==> src/rtl/dual_byte_seg_display.sv <==
// ============================================================================
//  Module      : dual_byte_seg_display
//  Description : Captures two bytes on a load strobe and converts each one to
//                three BCD digits with a shared-timing double-dabble engine.
//                The results drive a 6-digit multiplexed, active-low 7-segment
//                display (val_a on the left, val_b on the right).
//  Revision    : 1.0 - initial release
// ============================================================================
`timescale 1ns/1ps
`default_nettype none

module dual_byte_seg_display #(
  parameter int unsigned SCAN_DIV = 50000,
  parameter bit          BLANK_LZ = 1'b1
) (
  input  logic       clk,
  input  logic       rst_n,
  input  logic [7:0] val_a,
  input  logic [7:0] val_b,
  input  logic       load,
  output logic       busy,
  output logic       done,
  output logic [6:0] seg,
  output logic [5:0] an
);

  localparam int unsigned C_DIV_W = (SCAN_DIV > 1) ? $clog2(SCAN_DIV) : 1;

  typedef enum logic [1:0] {
    ST_IDLE  = 2'd0,
    ST_SHIFT = 2'd1,
    ST_DONE  = 2'd2
  } state_t;

  state_t state_q, state_d;

  logic [7:0]         bin_a_q, bin_b_q;
  logic [9:0]         bcd_a_q, bcd_b_q;
  logic [2:0]         iter_q;
  logic [11:0]        disp_a_q, disp_b_q;   // {hundreds, tens, ones}
  logic               done_q;
  logic [C_DIV_W-1:0] div_q;
  logic [2:0]         idx_q, idx_d;
  logic [5:0]         an_q, an_d;
  logic [6:0]         seg_q, seg_d;
  logic [17:0]        step_a, step_b;

  // One double-dabble iteration: correct ones/tens digits, then shift the
  // combined {bcd, bin} register left. The hundreds digit never exceeds 2,
  // so it never needs correction and bit 9 of the accumulator is dropped.
  function automatic logic [17:0] dabble_step(input logic [8:0] bcd,
                                              input logic [7:0] bin);
    logic [7:0] lo;
    lo = bcd[7:0];
    if (lo[3:0] >= 4'd5) lo[3:0] = lo[3:0] + 4'd3;
    if (lo[7:4] >= 4'd5) lo[7:4] = lo[7:4] + 4'd3;
    return {bcd[8], lo, bin, 1'b0};
  endfunction

  // Active-low segment patterns {g,f,e,d,c,b,a}; non-decimal codes are blank.
  function automatic logic [6:0] seg7(input logic [3:0] d);
    case (d)
      4'd0:    seg7 = 7'b1000000;
      4'd1:    seg7 = 7'b1111001;
      4'd2:    seg7 = 7'b0100100;
      4'd3:    seg7 = 7'b0110000;
      4'd4:    seg7 = 7'b0011001;
      4'd5:    seg7 = 7'b0010010;
      4'd6:    seg7 = 7'b0000010;
      4'd7:    seg7 = 7'b1111000;
      4'd8:    seg7 = 7'b0000000;
      4'd9:    seg7 = 7'b0010000;
      default: seg7 = 7'b1111111;
    endcase
  endfunction

  assign step_a = dabble_step(bcd_a_q[8:0], bin_a_q);
  assign step_b = dabble_step(bcd_b_q[8:0], bin_b_q);

  // Conversion state register.
  always_ff @(posedge clk) begin
    if (!rst_n) state_q <= ST_IDLE;
    else        state_q <= state_d;
  end

  // Next-state logic: capture only from IDLE, eight shift iterations, then
  // a single DONE cycle that publishes the digits.
  always_comb begin
    state_d = state_q;
    case (state_q)
      ST_IDLE:  if (load) state_d = ST_SHIFT;
      ST_SHIFT: if (iter_q == 3'd7) state_d = ST_DONE;
      ST_DONE:  state_d = ST_IDLE;
      default:  state_d = ST_IDLE;
    endcase
  end

  // Conversion datapath and display registers.
  always_ff @(posedge clk) begin
    if (!rst_n) begin
      bin_a_q  <= '0;
      bin_b_q  <= '0;
      bcd_a_q  <= '0;
      bcd_b_q  <= '0;
      iter_q   <= '0;
      disp_a_q <= '0;
      disp_b_q <= '0;
      done_q   <= 1'b0;
    end else begin
      done_q <= 1'b0;
      case (state_q)
        ST_IDLE: begin
          if (load) begin
            bin_a_q <= val_a;
            bin_b_q <= val_b;
            bcd_a_q <= '0;
            bcd_b_q <= '0;
            iter_q  <= '0;
          end
        end
        ST_SHIFT: begin
          bcd_a_q <= step_a[17:8];
          bin_a_q <= step_a[7:0];
          bcd_b_q <= step_b[17:8];
          bin_b_q <= step_b[7:0];
          iter_q  <= iter_q + 3'd1;
        end
        ST_DONE: begin
          disp_a_q <= {2'b00, bcd_a_q};
          disp_b_q <= {2'b00, bcd_b_q};
          done_q   <= 1'b1;
        end
        default: ;
      endcase
    end
  end

  // Pattern for the digit the scan moves to next, with leading-zero blanking.
  always_comb begin
    logic [3:0] dig;
    logic       blank;
    dig   = 4'd0;
    blank = 1'b0;
    idx_d = (idx_q == 3'd5) ? 3'd0 : idx_q + 3'd1;
    case (idx_d)
      3'd0: dig = disp_b_q[3:0];
      3'd1: begin
        dig   = disp_b_q[7:4];
        blank = BLANK_LZ && (disp_b_q[11:8] == 4'd0) && (disp_b_q[7:4] == 4'd0);
      end
      3'd2: begin
        dig   = disp_b_q[11:8];
        blank = BLANK_LZ && (disp_b_q[11:8] == 4'd0);
      end
      3'd3: dig = disp_a_q[3:0];
      3'd4: begin
        dig   = disp_a_q[7:4];
        blank = BLANK_LZ && (disp_a_q[11:8] == 4'd0) && (disp_a_q[7:4] == 4'd0);
      end
      3'd5: begin
        dig   = disp_a_q[11:8];
        blank = BLANK_LZ && (disp_a_q[11:8] == 4'd0);
      end
      default: dig = 4'd0;
    endcase
    an_d  = ~(6'b000001 << idx_d);
    seg_d = blank ? 7'b1111111 : seg7(dig);
  end

  // Scan divider; index, anode and segment registers advance together on wrap.
  always_ff @(posedge clk) begin
    if (!rst_n) begin
      div_q <= '0;
      idx_q <= '0;
      an_q  <= 6'b111110;
      seg_q <= 7'b1000000;
    end else if (div_q == C_DIV_W'(SCAN_DIV - 1)) begin
      div_q <= '0;
      idx_q <= idx_d;
      an_q  <= an_d;
      seg_q <= seg_d;
    end else begin
      div_q <= div_q + C_DIV_W'(1);
    end
  end

  assign busy = (state_q != ST_IDLE);
  assign done = done_q;
  assign seg  = seg_q;
  assign an   = an_q;

endmodule

`default_nettype wire

==> config.mk <==
export PLATFORM = asap7
export DESIGN_NAME = dual_byte_seg_display
export DESIGN_NICKNAME = d
export VERILOG_FILES = /design/src/rtl/dual_byte_seg_display.sv
export SDC_FILE = /design/constraint.sdc
export NUM_CORES = 1
export LEC_CHECK = 0
export BUFFER_PORTS_ARGS = -buffer_cell BUFx2_ASAP7_75t_R
export CAP_MARGIN = 0
export CORE_MARGIN = 0.5
export CORE_UTILIZATION = 61
export CORNER = TC
export CTS_CLUSTER_SIZE = 12
export DETAILED_ROUTE_END_ITERATION = 10
export GPL_TIMING_DRIVEN = 0
export PLACE_DENSITY = 0.9
export SYNTH_ARGS = -nofsm -noshare
export SYNTH_HDL_FRONTEND = slang
export SYNTH_SLANG_ARGS = --single-unit
==> constraint.sdc <==
# times in ps, capacitances in fF
create_clock -name clk -period 360 [get_ports clk]
set_clock_uncertainty 20 [all_clocks]
set_input_delay 36 -clock clk [delete_from_list [all_inputs] [get_ports clk]]
set_output_delay 36 -clock clk [all_outputs]
set_load 3 [all_outputs]
==> impl_metrics.yaml, run 1 <==
synthesis:
  syn_inst: 526
  synth_compound_area_frac: 0.279
  synth-simple-area-share: 0.227
  yosysWarnings: 1
  synth-xor-area-share: 0.0188
  synth.avg_cell_area_sq_um: 0.130
  synth-seq-area-share: 0.402
  synthAdderAreaFrac: 0
  synth_area_sq_um: 68.3
  yosysUniqueCellTypes: 33
  ys_ff_latch: 94
  synthesis.nets: 545
  synth_comb_area_leader: "compound AO/OA/AOI/OAI gates"
timing:
  finalCritPeriodShare: 0.977
  finalSetupViolations: 0
  timing.hold.ws_ps: 1.75
  max_slew_margin: 0.807
  finalHoldViolations: 0
  fin_crit_ps: 352
  timing.final.max_slew_violations: 0
  fmax_mhz: 2840
  fin_ws_ps: 8.27
  tightest_slew_ps: 61.7
  rsz0062_at_grt: "no"
worst_setup_path:
  reg2regPathDepth: 6
  cp-end-kind: "flip-flop"
  cp-startpoint: "div_q[4]"
  r2r-start: "div_q[4]"
  startpoint_type: "flip-flop"
  cp_data_required_time_ps: 397
  crit_fanout: 5
  crit_arrival_ps: 389
  crit_type: "reg -> reg"
cts:
  cts_sinks: 94
  clk_latency_ps: 71
  cts_tree: "built"
  cts.clk_slew.worst_paths_ps: 46
  cts-root-buf: "BUFx2"
  cts_made_buffers: 9
  clk_path_buf_depth: 2
  htreeDepth: 3
detailed_routing:
  viasPerCell: 7.61
  post_drt_wl_per_cell_um: 2.01
  ant_nets: 0
  firstDrtPassIters: 4
  m2_length_um: 484
  route.vias.total: 5263
  routed_wl_um: 1390
  m3_length_um: 719
  route.detailed.drc: 0
  drt-initial-drc-count: 223
  wl_m4_um: 153
die:
  initial_core_util: 0.616
  core-area_sq_um: 111
  rows: 39
  die_h_um: 11.6
  ios: 34
  die-area_sq_um: 134
  die_w_um: 11.6
placed_design:
  routabilityCongestion: 0.597
  dp_hpwl_um: 962
  placed_cells: 637
  placedInstanceArea_sq_um: 72.9
  pre_cts_slack_ps: -1.25
  io_buffer_count: 33
status:
  outcome: "finished clean"
hold_path:
  hold_start: "val_a[3]"
  whs_path_depth: 5
  hp-class: "in -> reg"
global_route:
  gr-total-overflow: 0
  grt_pass1_vias: 4748
  grt_usage: 0.126
  grt_max_degree: 15
  grt_pass1_wl_um: 2190
final_layout:
  seqCellArea_sq_um: 27.4
  instances_no_fill: 692
  fill_cells: 496
  nets: 628
  final_area_sq_um: 77.3
  n_antenna_cell: 0
  area_delta_synth_final_pct: 13.2
  multi_input_area_sq_um: 35.9
  drive_gt1_frac: 0.381
power_and_ir_drop:
  ir_worst_vdd_mv: 3.88
  leakage_nw: 73.7
  powerDensity_nw_per_um2: 6770
job:
  maxCapViolations: 0
-- power by group --
group | switching, mW | total, mW | internal [mW]
Sequential | 0.00455 | 0.318 | 0.313
Clock | 0.101 | 0.154 | 0.0527
Combinational | 0.0275 | 0.0517 | 0.0241
Total | 0.133 | 0.524 | 0.390
-- critical path: stages, from the launching register on --
cell      delay, ps
DFFHQNx1         62
OR5x1            65
OR5x1            57
OR3x1            43
OR3x1            38
XOR2x2           36
AND2x4           18
-- registers in the layout (all words and copies together) (netlist names), 2 cells and up --
| register | cells |
|---|---|
| bcd_a_q | 10 |
| iter_q | 3 |
| div_q | 16 |
| seg | 7 |
| state_q | 2 |
| disp_a_q | 10 |
| idx_q | 3 |
| an | 6 |
| bin_b_q | 8 |
| bcd_b_q | 10 |
| disp_b_q | 10 |
| bin_a_q | 8 |
-- cell usage after synthesis (all sizes together) --
cell type	count	share of area
DFFHQN	94	0.40
INV	60	0.038
NAND2	60	0.077
OA211	50	0.085
AO21	39	0.050
BUF	33	0.035
AND3	26	0.033
AND2	21	0.028
OA21	20	0.030
AO32	15	0.026
AOI211	15	0.038
OR3	15	0.019
AND4	14	0.021
NOR2	10	0.013
OR2	8	0.010
OR4	8	0.012
OAI21	7	0.012
XNOR2	5	0.012
AOI21	4	0.0068
OAI22	3	0.0064
OR5	3	0.0051
XOR2	3	0.0070
AO22	2	0.0038
NOR3	2	0.0047
OA31	2	0.0064
AND5	1	0.0017
AO211	1	0.0034
AO31	1	0.0034
AOI221	1	0.0030
AOI22	1	0.0021
NAND3	1	0.0023
OA22	1	0.0021
-- layout make-up --
cell class | count | area share
clock inverter | 2 | 0.00226
timing repair buffer | 72 | 0.0690
multi-input combinational | 339 | 0.464
inverter | 60 | 0.0339
tap | 78 | 0.0294
sequential | 94 | 0.355
clock buffer | 14 | 0.0155
buffer | 33 | 0.0311
-- final timing paths --
| path | end | slack (ps) |
|---|---|---|
| min | bin_a_q[3] | 2 |
| max | div_q[15] | 8 |
| min reg2reg | seg[6] | 32 |
| max reg2reg | div_q[15] | 8 |
-- kinds of logic (layout without fill, tap and decap cells) --
kind of cell	Yosys count	in the layout
AND/OR/NAND/NOR	169	169
AO/OA/AOI/OAI	162	162
flip-flops	94	94
buffers and inverters	93	181
XOR/XNOR	8	8
-- metrics by stage --
stage | TNS, ps | power, mW | utilization
finish | 0 | 0.524 | 0.697
global route | 0 | 0.535 | 0.697
CTS | 0 | 0.520 | 0.692
detailed placement | -1.25 | 0.375 | 0.658
global placement | 0 | 0.374 | 0.658
floorplan | 0 | 0.365 | -
-- per-layer routing --
layer | track usage | up-vias | share of wire
M1 | - | 2024 | -
M2 | 0.291 | 2777 | 0.35
M3 | 0.265 | 419 | 0.52
M4 | 0.0208 | 43 | 0.11
M5 | 0.0378 | 0 | 0.023
M6 | 0 | 0 | 0
M7 | 0 | - | 0
-- layout by cell type (no fill, tap or decap), types with 2 or more instances in the layout --
| cell | instances |
|---|---|
| AO21x1 | 39 |
| OA211x2 | 50 |
| XOR2x2 | 3 |
| NOR2x1 | 10 |
| OR2x2 | 8 |
| BUFx3 | 6 |
| AND4x1 | 14 |
| OR3x1 | 15 |
| AND2x2 | 20 |
| AOI211x1 | 15 |
| NAND2x1 | 59 |
| XNOR2x2 | 5 |
| OA21x2 | 20 |
| AO22x1 | 2 |
| AOI21x1 | 4 |
| INVx1 | 60 |
| BUFx2 | 111 |
| DFFHQNx1 | 94 |
| OAI22x1 | 3 |
| OA31x2 | 2 |
| OR4x1 | 8 |
| OR5x1 | 3 |
| OAI21x1 | 7 |
| AND3x1 | 26 |
| AO32x1 | 15 |
| NOR3x1 | 2 |
-- timing repair --
action,CTS,global route
endpoints found under the setup margin,1,4
hold buffers,26,7
setup buffers,6,0
gates resized for setup,0,1
hold endpoints to repair,19,7
cloned,0,0
pin swaps,1,0
Note: power is estimated with default switching activity, not from simulation.
==> inputs of run 2 (changes only) <==
BUFFER_PORTS_ARGS = -buffer_cell BUFx3_ASAP7_75t_R   (was -buffer_cell BUFx2_ASAP7_75t_R)
CORE_MARGIN = unset   (was 0.5)
==> run 2 against run 1 <==
Against the previous run:
- combinational power increased by 4%
- total power is 8.1% higher
- fmax shrank 0.17%
- via count is 0.11% lower
- sequential share of layout area is 0.63 points lower
- clock power rose by 27%
- critical path depth unchanged
- worst setup slack got worse by 0.59 ps
- core utilization is 3.1 points higher
- clock-buffer cell count unchanged
==> impl_metrics.yaml, run 2 (synthesized netlist as in run 1, its figures left out) <==
worst_setup_path:
  crit_type: "reg -> reg"
  startpoint_type: "flip-flop"
  reg2reg_to: "div_q[15]"
  crit_arrival_ps: 391
  crit_fanout: 5
  reg2reg_setup_slack_ps: 8
  crit_chain: "OR5x1 > OR5x1 > OR3x1 > OR3x1 > XOR2x2 > AND2x4"
  slowest_stage: "OR5x1"
  cpPeakStageDelay_ps: 63
  cp-end-kind: "flip-flop"
  cp_data_required_time_ps: 398
  reg2regPathDepth: 6
  r2r-start: "div_q[2]"
timing:
  finalSetupViolations: 0
  finalCritPeriodShare: 0.979
  finalHoldViolations: 0
  tightest_slew_ps: 66.2
  setup-tns-final_ps: 0
  max_slew_margin: 0.793
  fmax_mhz: 2840
  fin_crit_ps: 352
  timing.final.max_slew_violations: 0
  timing.hold.ws_ps: 4.20
  rsz0062_at_grt: "no"
power_and_ir_drop:
  leakage_nw: 76.7
  powerDensity_nw_per_um2: 7190
  ir_worst_vdd_mv: 3.46
hold_path:
  min_to: "div_q[5]"
  whs_path_depth: 4
  hp-class: "in -> reg"
  hold_start: "rst_n"
cts:
  clk_path_buf_depth: 2
  cts.clk_slew.worst_paths_ps: 44
  cts-root-buf: "BUFx2"
  cts_tree: "built"
  clk_latency_ps: 72
  cts_sinks: 94
  cts_made_buffers: 9
  htreeDepth: 3
die:
  die_h_um: 12.6
  rows: 38
  die_w_um: 12.6
  core-area_sq_um: 108
  initial_core_util: 0.632
  ios: 34
  die-area_sq_um: 158
detailed_routing:
  drt-initial-drc-count: 134
  m2_length_um: 496
  wl_m4_um: 137
  m3_length_um: 738
  firstDrtPassIters: 4
  viasPerCell: 7.55
  routed_wl_um: 1410
  post_drt_wl_per_cell_um: 2.02
  route.vias.total: 5257
  ant_nets: 0
  route.detailed.drc: 0
final_layout:
  n_antenna_cell: 0
  nets: 634
  fill_cells: 489
  top_register: "div_q"
  area_delta_synth_final_pct: 15.3
  final_cell_mix: "DFFHQNx1, BUFx2, INVx1"
  fin_util: 0.728
  mostFrequentLayoutCell: "DFFHQNx1"
  drive_gt1_frac: 0.387
  largest_reg_flops: 16
global_route:
  grt_pass1_wl_um: 2260
  grt_usage: 0.107
  grt_pass1_vias: 4781
  grt_max_degree: 16
  gr-total-overflow: 0
placed_design:
  io_buffer_count: 33
  routabilityCongestion: 0.563
  dp_hpwl_um: 989
job:
  maxCapViolations: 0
status:
  outcome: "finished clean"
-- run 2: changes by cell type in the layout (fill, tap and decap cells not counted), sizes merged --
cell  change
BUF       +6
-- run 2: routing by layer --
layer	vias up	part of all wire	GRT usage
M7	-	0	0
M6	0	0	0
M5	0	0.026	0.0262
M4	40	0.097	0.0224
M3	396	0.52	0.236
M2	2785	0.35	0.233
M1	2036	-	-
-- run 2: how the worst max path moves through the flow --
| stage | startpoint | to | slack (ps) |
|---|---|---|---|
| finish | div_q[2] | div_q[15] | 8 |
| global route | div_q[2] | div_q[15] | 1 |
| CTS | div_q[2] | div_q[15] | 6 |
| detailed placement | div_q[0] | div_q[15] | -2 |
| global placement | div_q[0] | div_q[15] | 1 |
| floorplan | div_q[0] | div_q[15] | 12 |
-- run 2: what timing repair did --
action	4_1_cts	5_1_grt
setup buffers	5	2
resized for setup	0	1
endpoints found under the hold margin	32	1
setup endpoints to repair	1	7
pin swaps	0	1
hold buffers	37	1
-- run 2: worst max-delay path: cells and delay by family, from the launching register on --
kind          cells  cell delay [ps]
xor+xnor          1               36
flops             1               62
simple gates      5              224
-- run 2: layout make-up --
type                    count  area, sq um  share of cell area
plain buffers              33         2.41              0.0306
well taps                  76         2.22              0.0282
clock buffers              14         1.69              0.0215
repair buffers             78         6.27              0.0797
flip-flops and latches     94         27.4               0.348
multi-input cells         339         35.9               0.456
clock inverters             2        0.204             0.00259
inverters                  60         2.62              0.0333
-- run 2: power breakdown --
part           internal [mW]  total [mW]  switching [mW]
registers              0.313       0.318         0.00480
logic                 0.0260      0.0536          0.0275
clock network         0.0872       0.195           0.107
-- run 2: per-stage QoR --
step | area, sq um | worst slack, ps | total power, mW | std cells
after detailed placement | 73.4 | -2.23 | 0.376 | 635
final | 78.7 | 7.68 | 0.566 | 696
after global placement | 73.4 | 1.15 | 0.375 | 635
after global routing | 78.7 | 1.42 | 0.577 | 696
after CTS | 78.4 | 5.93 | 0.563 | 693
after floorplan | 68.3 | 12.2 | 0.365 | 526
==> inputs of run 3 (changes only) <==
CELL_PAD_IN_SITES_DETAIL_PLACEMENT = 1   (was unset)
CELL_PAD_IN_SITES_GLOBAL_PLACEMENT = 2   (was unset)
CORE_UTILIZATION = 40   (was 61)
PLACE_DENSITY = 0.89   (was 0.9)
==> run 3 against run 2 <==
Against the previous run:
- global-route usage fell by 2.3 points
- critical path depth did not move
- routed wire length rose by 8.3%
- register-to-register slack barely moved
- clock power rose by 33%
- non-clock buffer count fell by 20
- first-iteration DRC count fell by 49%
- sequential power barely moved
- largest power group unchanged
==> impl_metrics.yaml, run 3 (synthesized netlist as in run 1, its figures left out) <==
hold_path:
  hp-class: "in -> reg"
  whs_path_depth: 5
cts:
  cts-root-buf: "BUFx4"
  cts_sinks: 94
  cts.clk_slew.worst_paths_ps: 29
  clk_path_buf_depth: 2
  htreeDepth: 3
  clk_latency_ps: 67
  cts_made_buffers: 9
  cts_tree: "built"
placed_design:
  io_buffer_count: 33
  placed_cells: 655
  placedInstanceArea_sq_um: 73.9
  routabilityCongestion: 0.572
  pre_cts_slack_ps: -5.09
  dp_hpwl_um: 1120
timing:
  timing.hold.ws_ps: 4.98
  timing.final.max_slew_violations: 0
  fmax_mhz: 2850
  finalHoldViolations: 0
  setup-tns-final_ps: 0
  fin_ws_ps: 9.09
  finalSetupViolations: 0
  tightest_slew_ps: 62.0
  finalCritPeriodShare: 0.975
  max_slew_margin: 0.806
  fin_crit_ps: 351
  rsz0062_at_grt: "no"
detailed_routing:
  ant_nets: 0
  m2_length_um: 631
  m3_length_um: 794
  viasPerCell: 7.10
  firstDrtPassIters: 4
  post_drt_wl_per_cell_um: 2.19
  routed_wl_um: 1530
  drt-initial-drc-count: 68
  wl_m4_um: 64
  route.vias.total: 4941
  route.detailed.drc: 0
power_and_ir_drop:
  p_sw_mw: 0.139
  powerDensity_nw_per_um2: 7980
  swShare: 0.222
  internal-power_mw: 0.488
  ir_worst_vdd_mv: 2.79
  total_power_mw: 0.627
  leakage_nw: 76.4
  combPwrFrac: 0.080
  clkPwrFrac: 0.412
  share_seq_of_total_power: 0.508
die:
  die-area_sq_um: 227
  rows: 48
  ios: 34
  core-area_sq_um: 169
  die_w_um: 15.1
  die_h_um: 15.1
  initial_core_util: 0.405
worst_setup_path:
  crit_arrival_ps: 390
  crit_fanout: 5
  cp-end-kind: "flip-flop"
  cp_data_required_time_ps: 399
  crit_type: "reg -> reg"
  startpoint_type: "flip-flop"
  reg2regPathDepth: 6
final_layout:
  area_delta_synth_final_pct: 15.2
  final_cell_mix: "DFFHQNx1, INVx1, NAND2x1"
  fin_util: 0.466
  fill_cells: 1087
  nets: 614
  n_antenna_cell: 0
  final_area_sq_um: 78.6
  top_register: "div_q"
  instances_no_fill: 696
  largest_reg_flops: 16
  mostFrequentLayoutCell: "DFFHQNx1"
  drive_gt1_frac: 0.367
global_route:
  grt_pass1_vias: 4966
  grt_max_degree: 16
  gr-total-overflow: 0
  grt_usage: 0.0842
  grt_pass1_wl_um: 2460
status:
  outcome: "finished clean"
job:
  maxCapViolations: 0
run 3: cell count changes in the layout (fill, tap and decap cells not counted):
cell    delta
BUFx3      -3
INVx5      -2
BUFx10     -1
BUFx4f     +1
BUFx24     +2
BUFx2     -27
BUFx4      +9
INVx3      +1
run 3: what timing repair did:
| action | 4_1_cts | 5_1_grt |
|---|---|---|
| setup endpoints to repair | 1 | 6 |
| pin swaps | 1 | 0 |
| resized for setup | 0 | 1 |
| hold buffers | 21 | 0 |
| setup buffers | 4 | 0 |
| hold endpoints to repair | 18 | 0 |
run 3: power by group through the flow:
stage | Sequential, mW | Clock (mW) | Combinational, mW
2_1_floorplan | 0.332 | 0 | 0.0329
3_3_place_gp | 0.332 | 0 | 0.0437
3_5_place_dp | 0.333 | 0 | 0.0443
4_1_cts | 0.319 | 0.261 | 0.0497
5_1_grt | 0.319 | 0.270 | 0.0526
6_report | 0.319 | 0.259 | 0.0500
run 3: critical path, stage by stage, from the launching register on:
cell	delay [ps]
DFFHQNx1	66
OR5x1	64
OR5x1	56
OR3x1	43
OR3x1	38
XOR2x2	37
AND2x4	18
run 3: cell type report:
type | count | area (sq um) | area share
Buffer | 33 | 2.41 | 0.0306
Clock buffer | 15 | 2.67 | 0.0339
Clock inverter | 1 | 0.0729 | 0.000927
Inverter | 60 | 2.62 | 0.0334
Multi-Input combinational cell | 339 | 35.9 | 0.456
Sequential cell | 94 | 27.4 | 0.349
Tap cell | 96 | 2.80 | 0.0356
Timing Repair Buffer | 58 | 4.77 | 0.0606
run 3: final timing paths:
path	slack [ps]	endpoint	startpoint
worst max-delay path	9	div_q[15]	div_q[2]
worst max register to register	9	div_q[15]	div_q[2]
worst min register to register	31	bcd_a_q[0]	bin_a_q[7]
worst min-delay path	5	iter_q[2]	load
run 3: per-layer routing:
| layer | GRT usage | part of all wire |
|---|---|---|
| M6 | 0 | 0 |
| M3 | 0.183 | 0.52 |
| M5 | 0.0212 | 0.022 |
| M7 | 0 | 0 |
| M4 | 0.0176 | 0.042 |
| M2 | 0.184 | 0.41 |
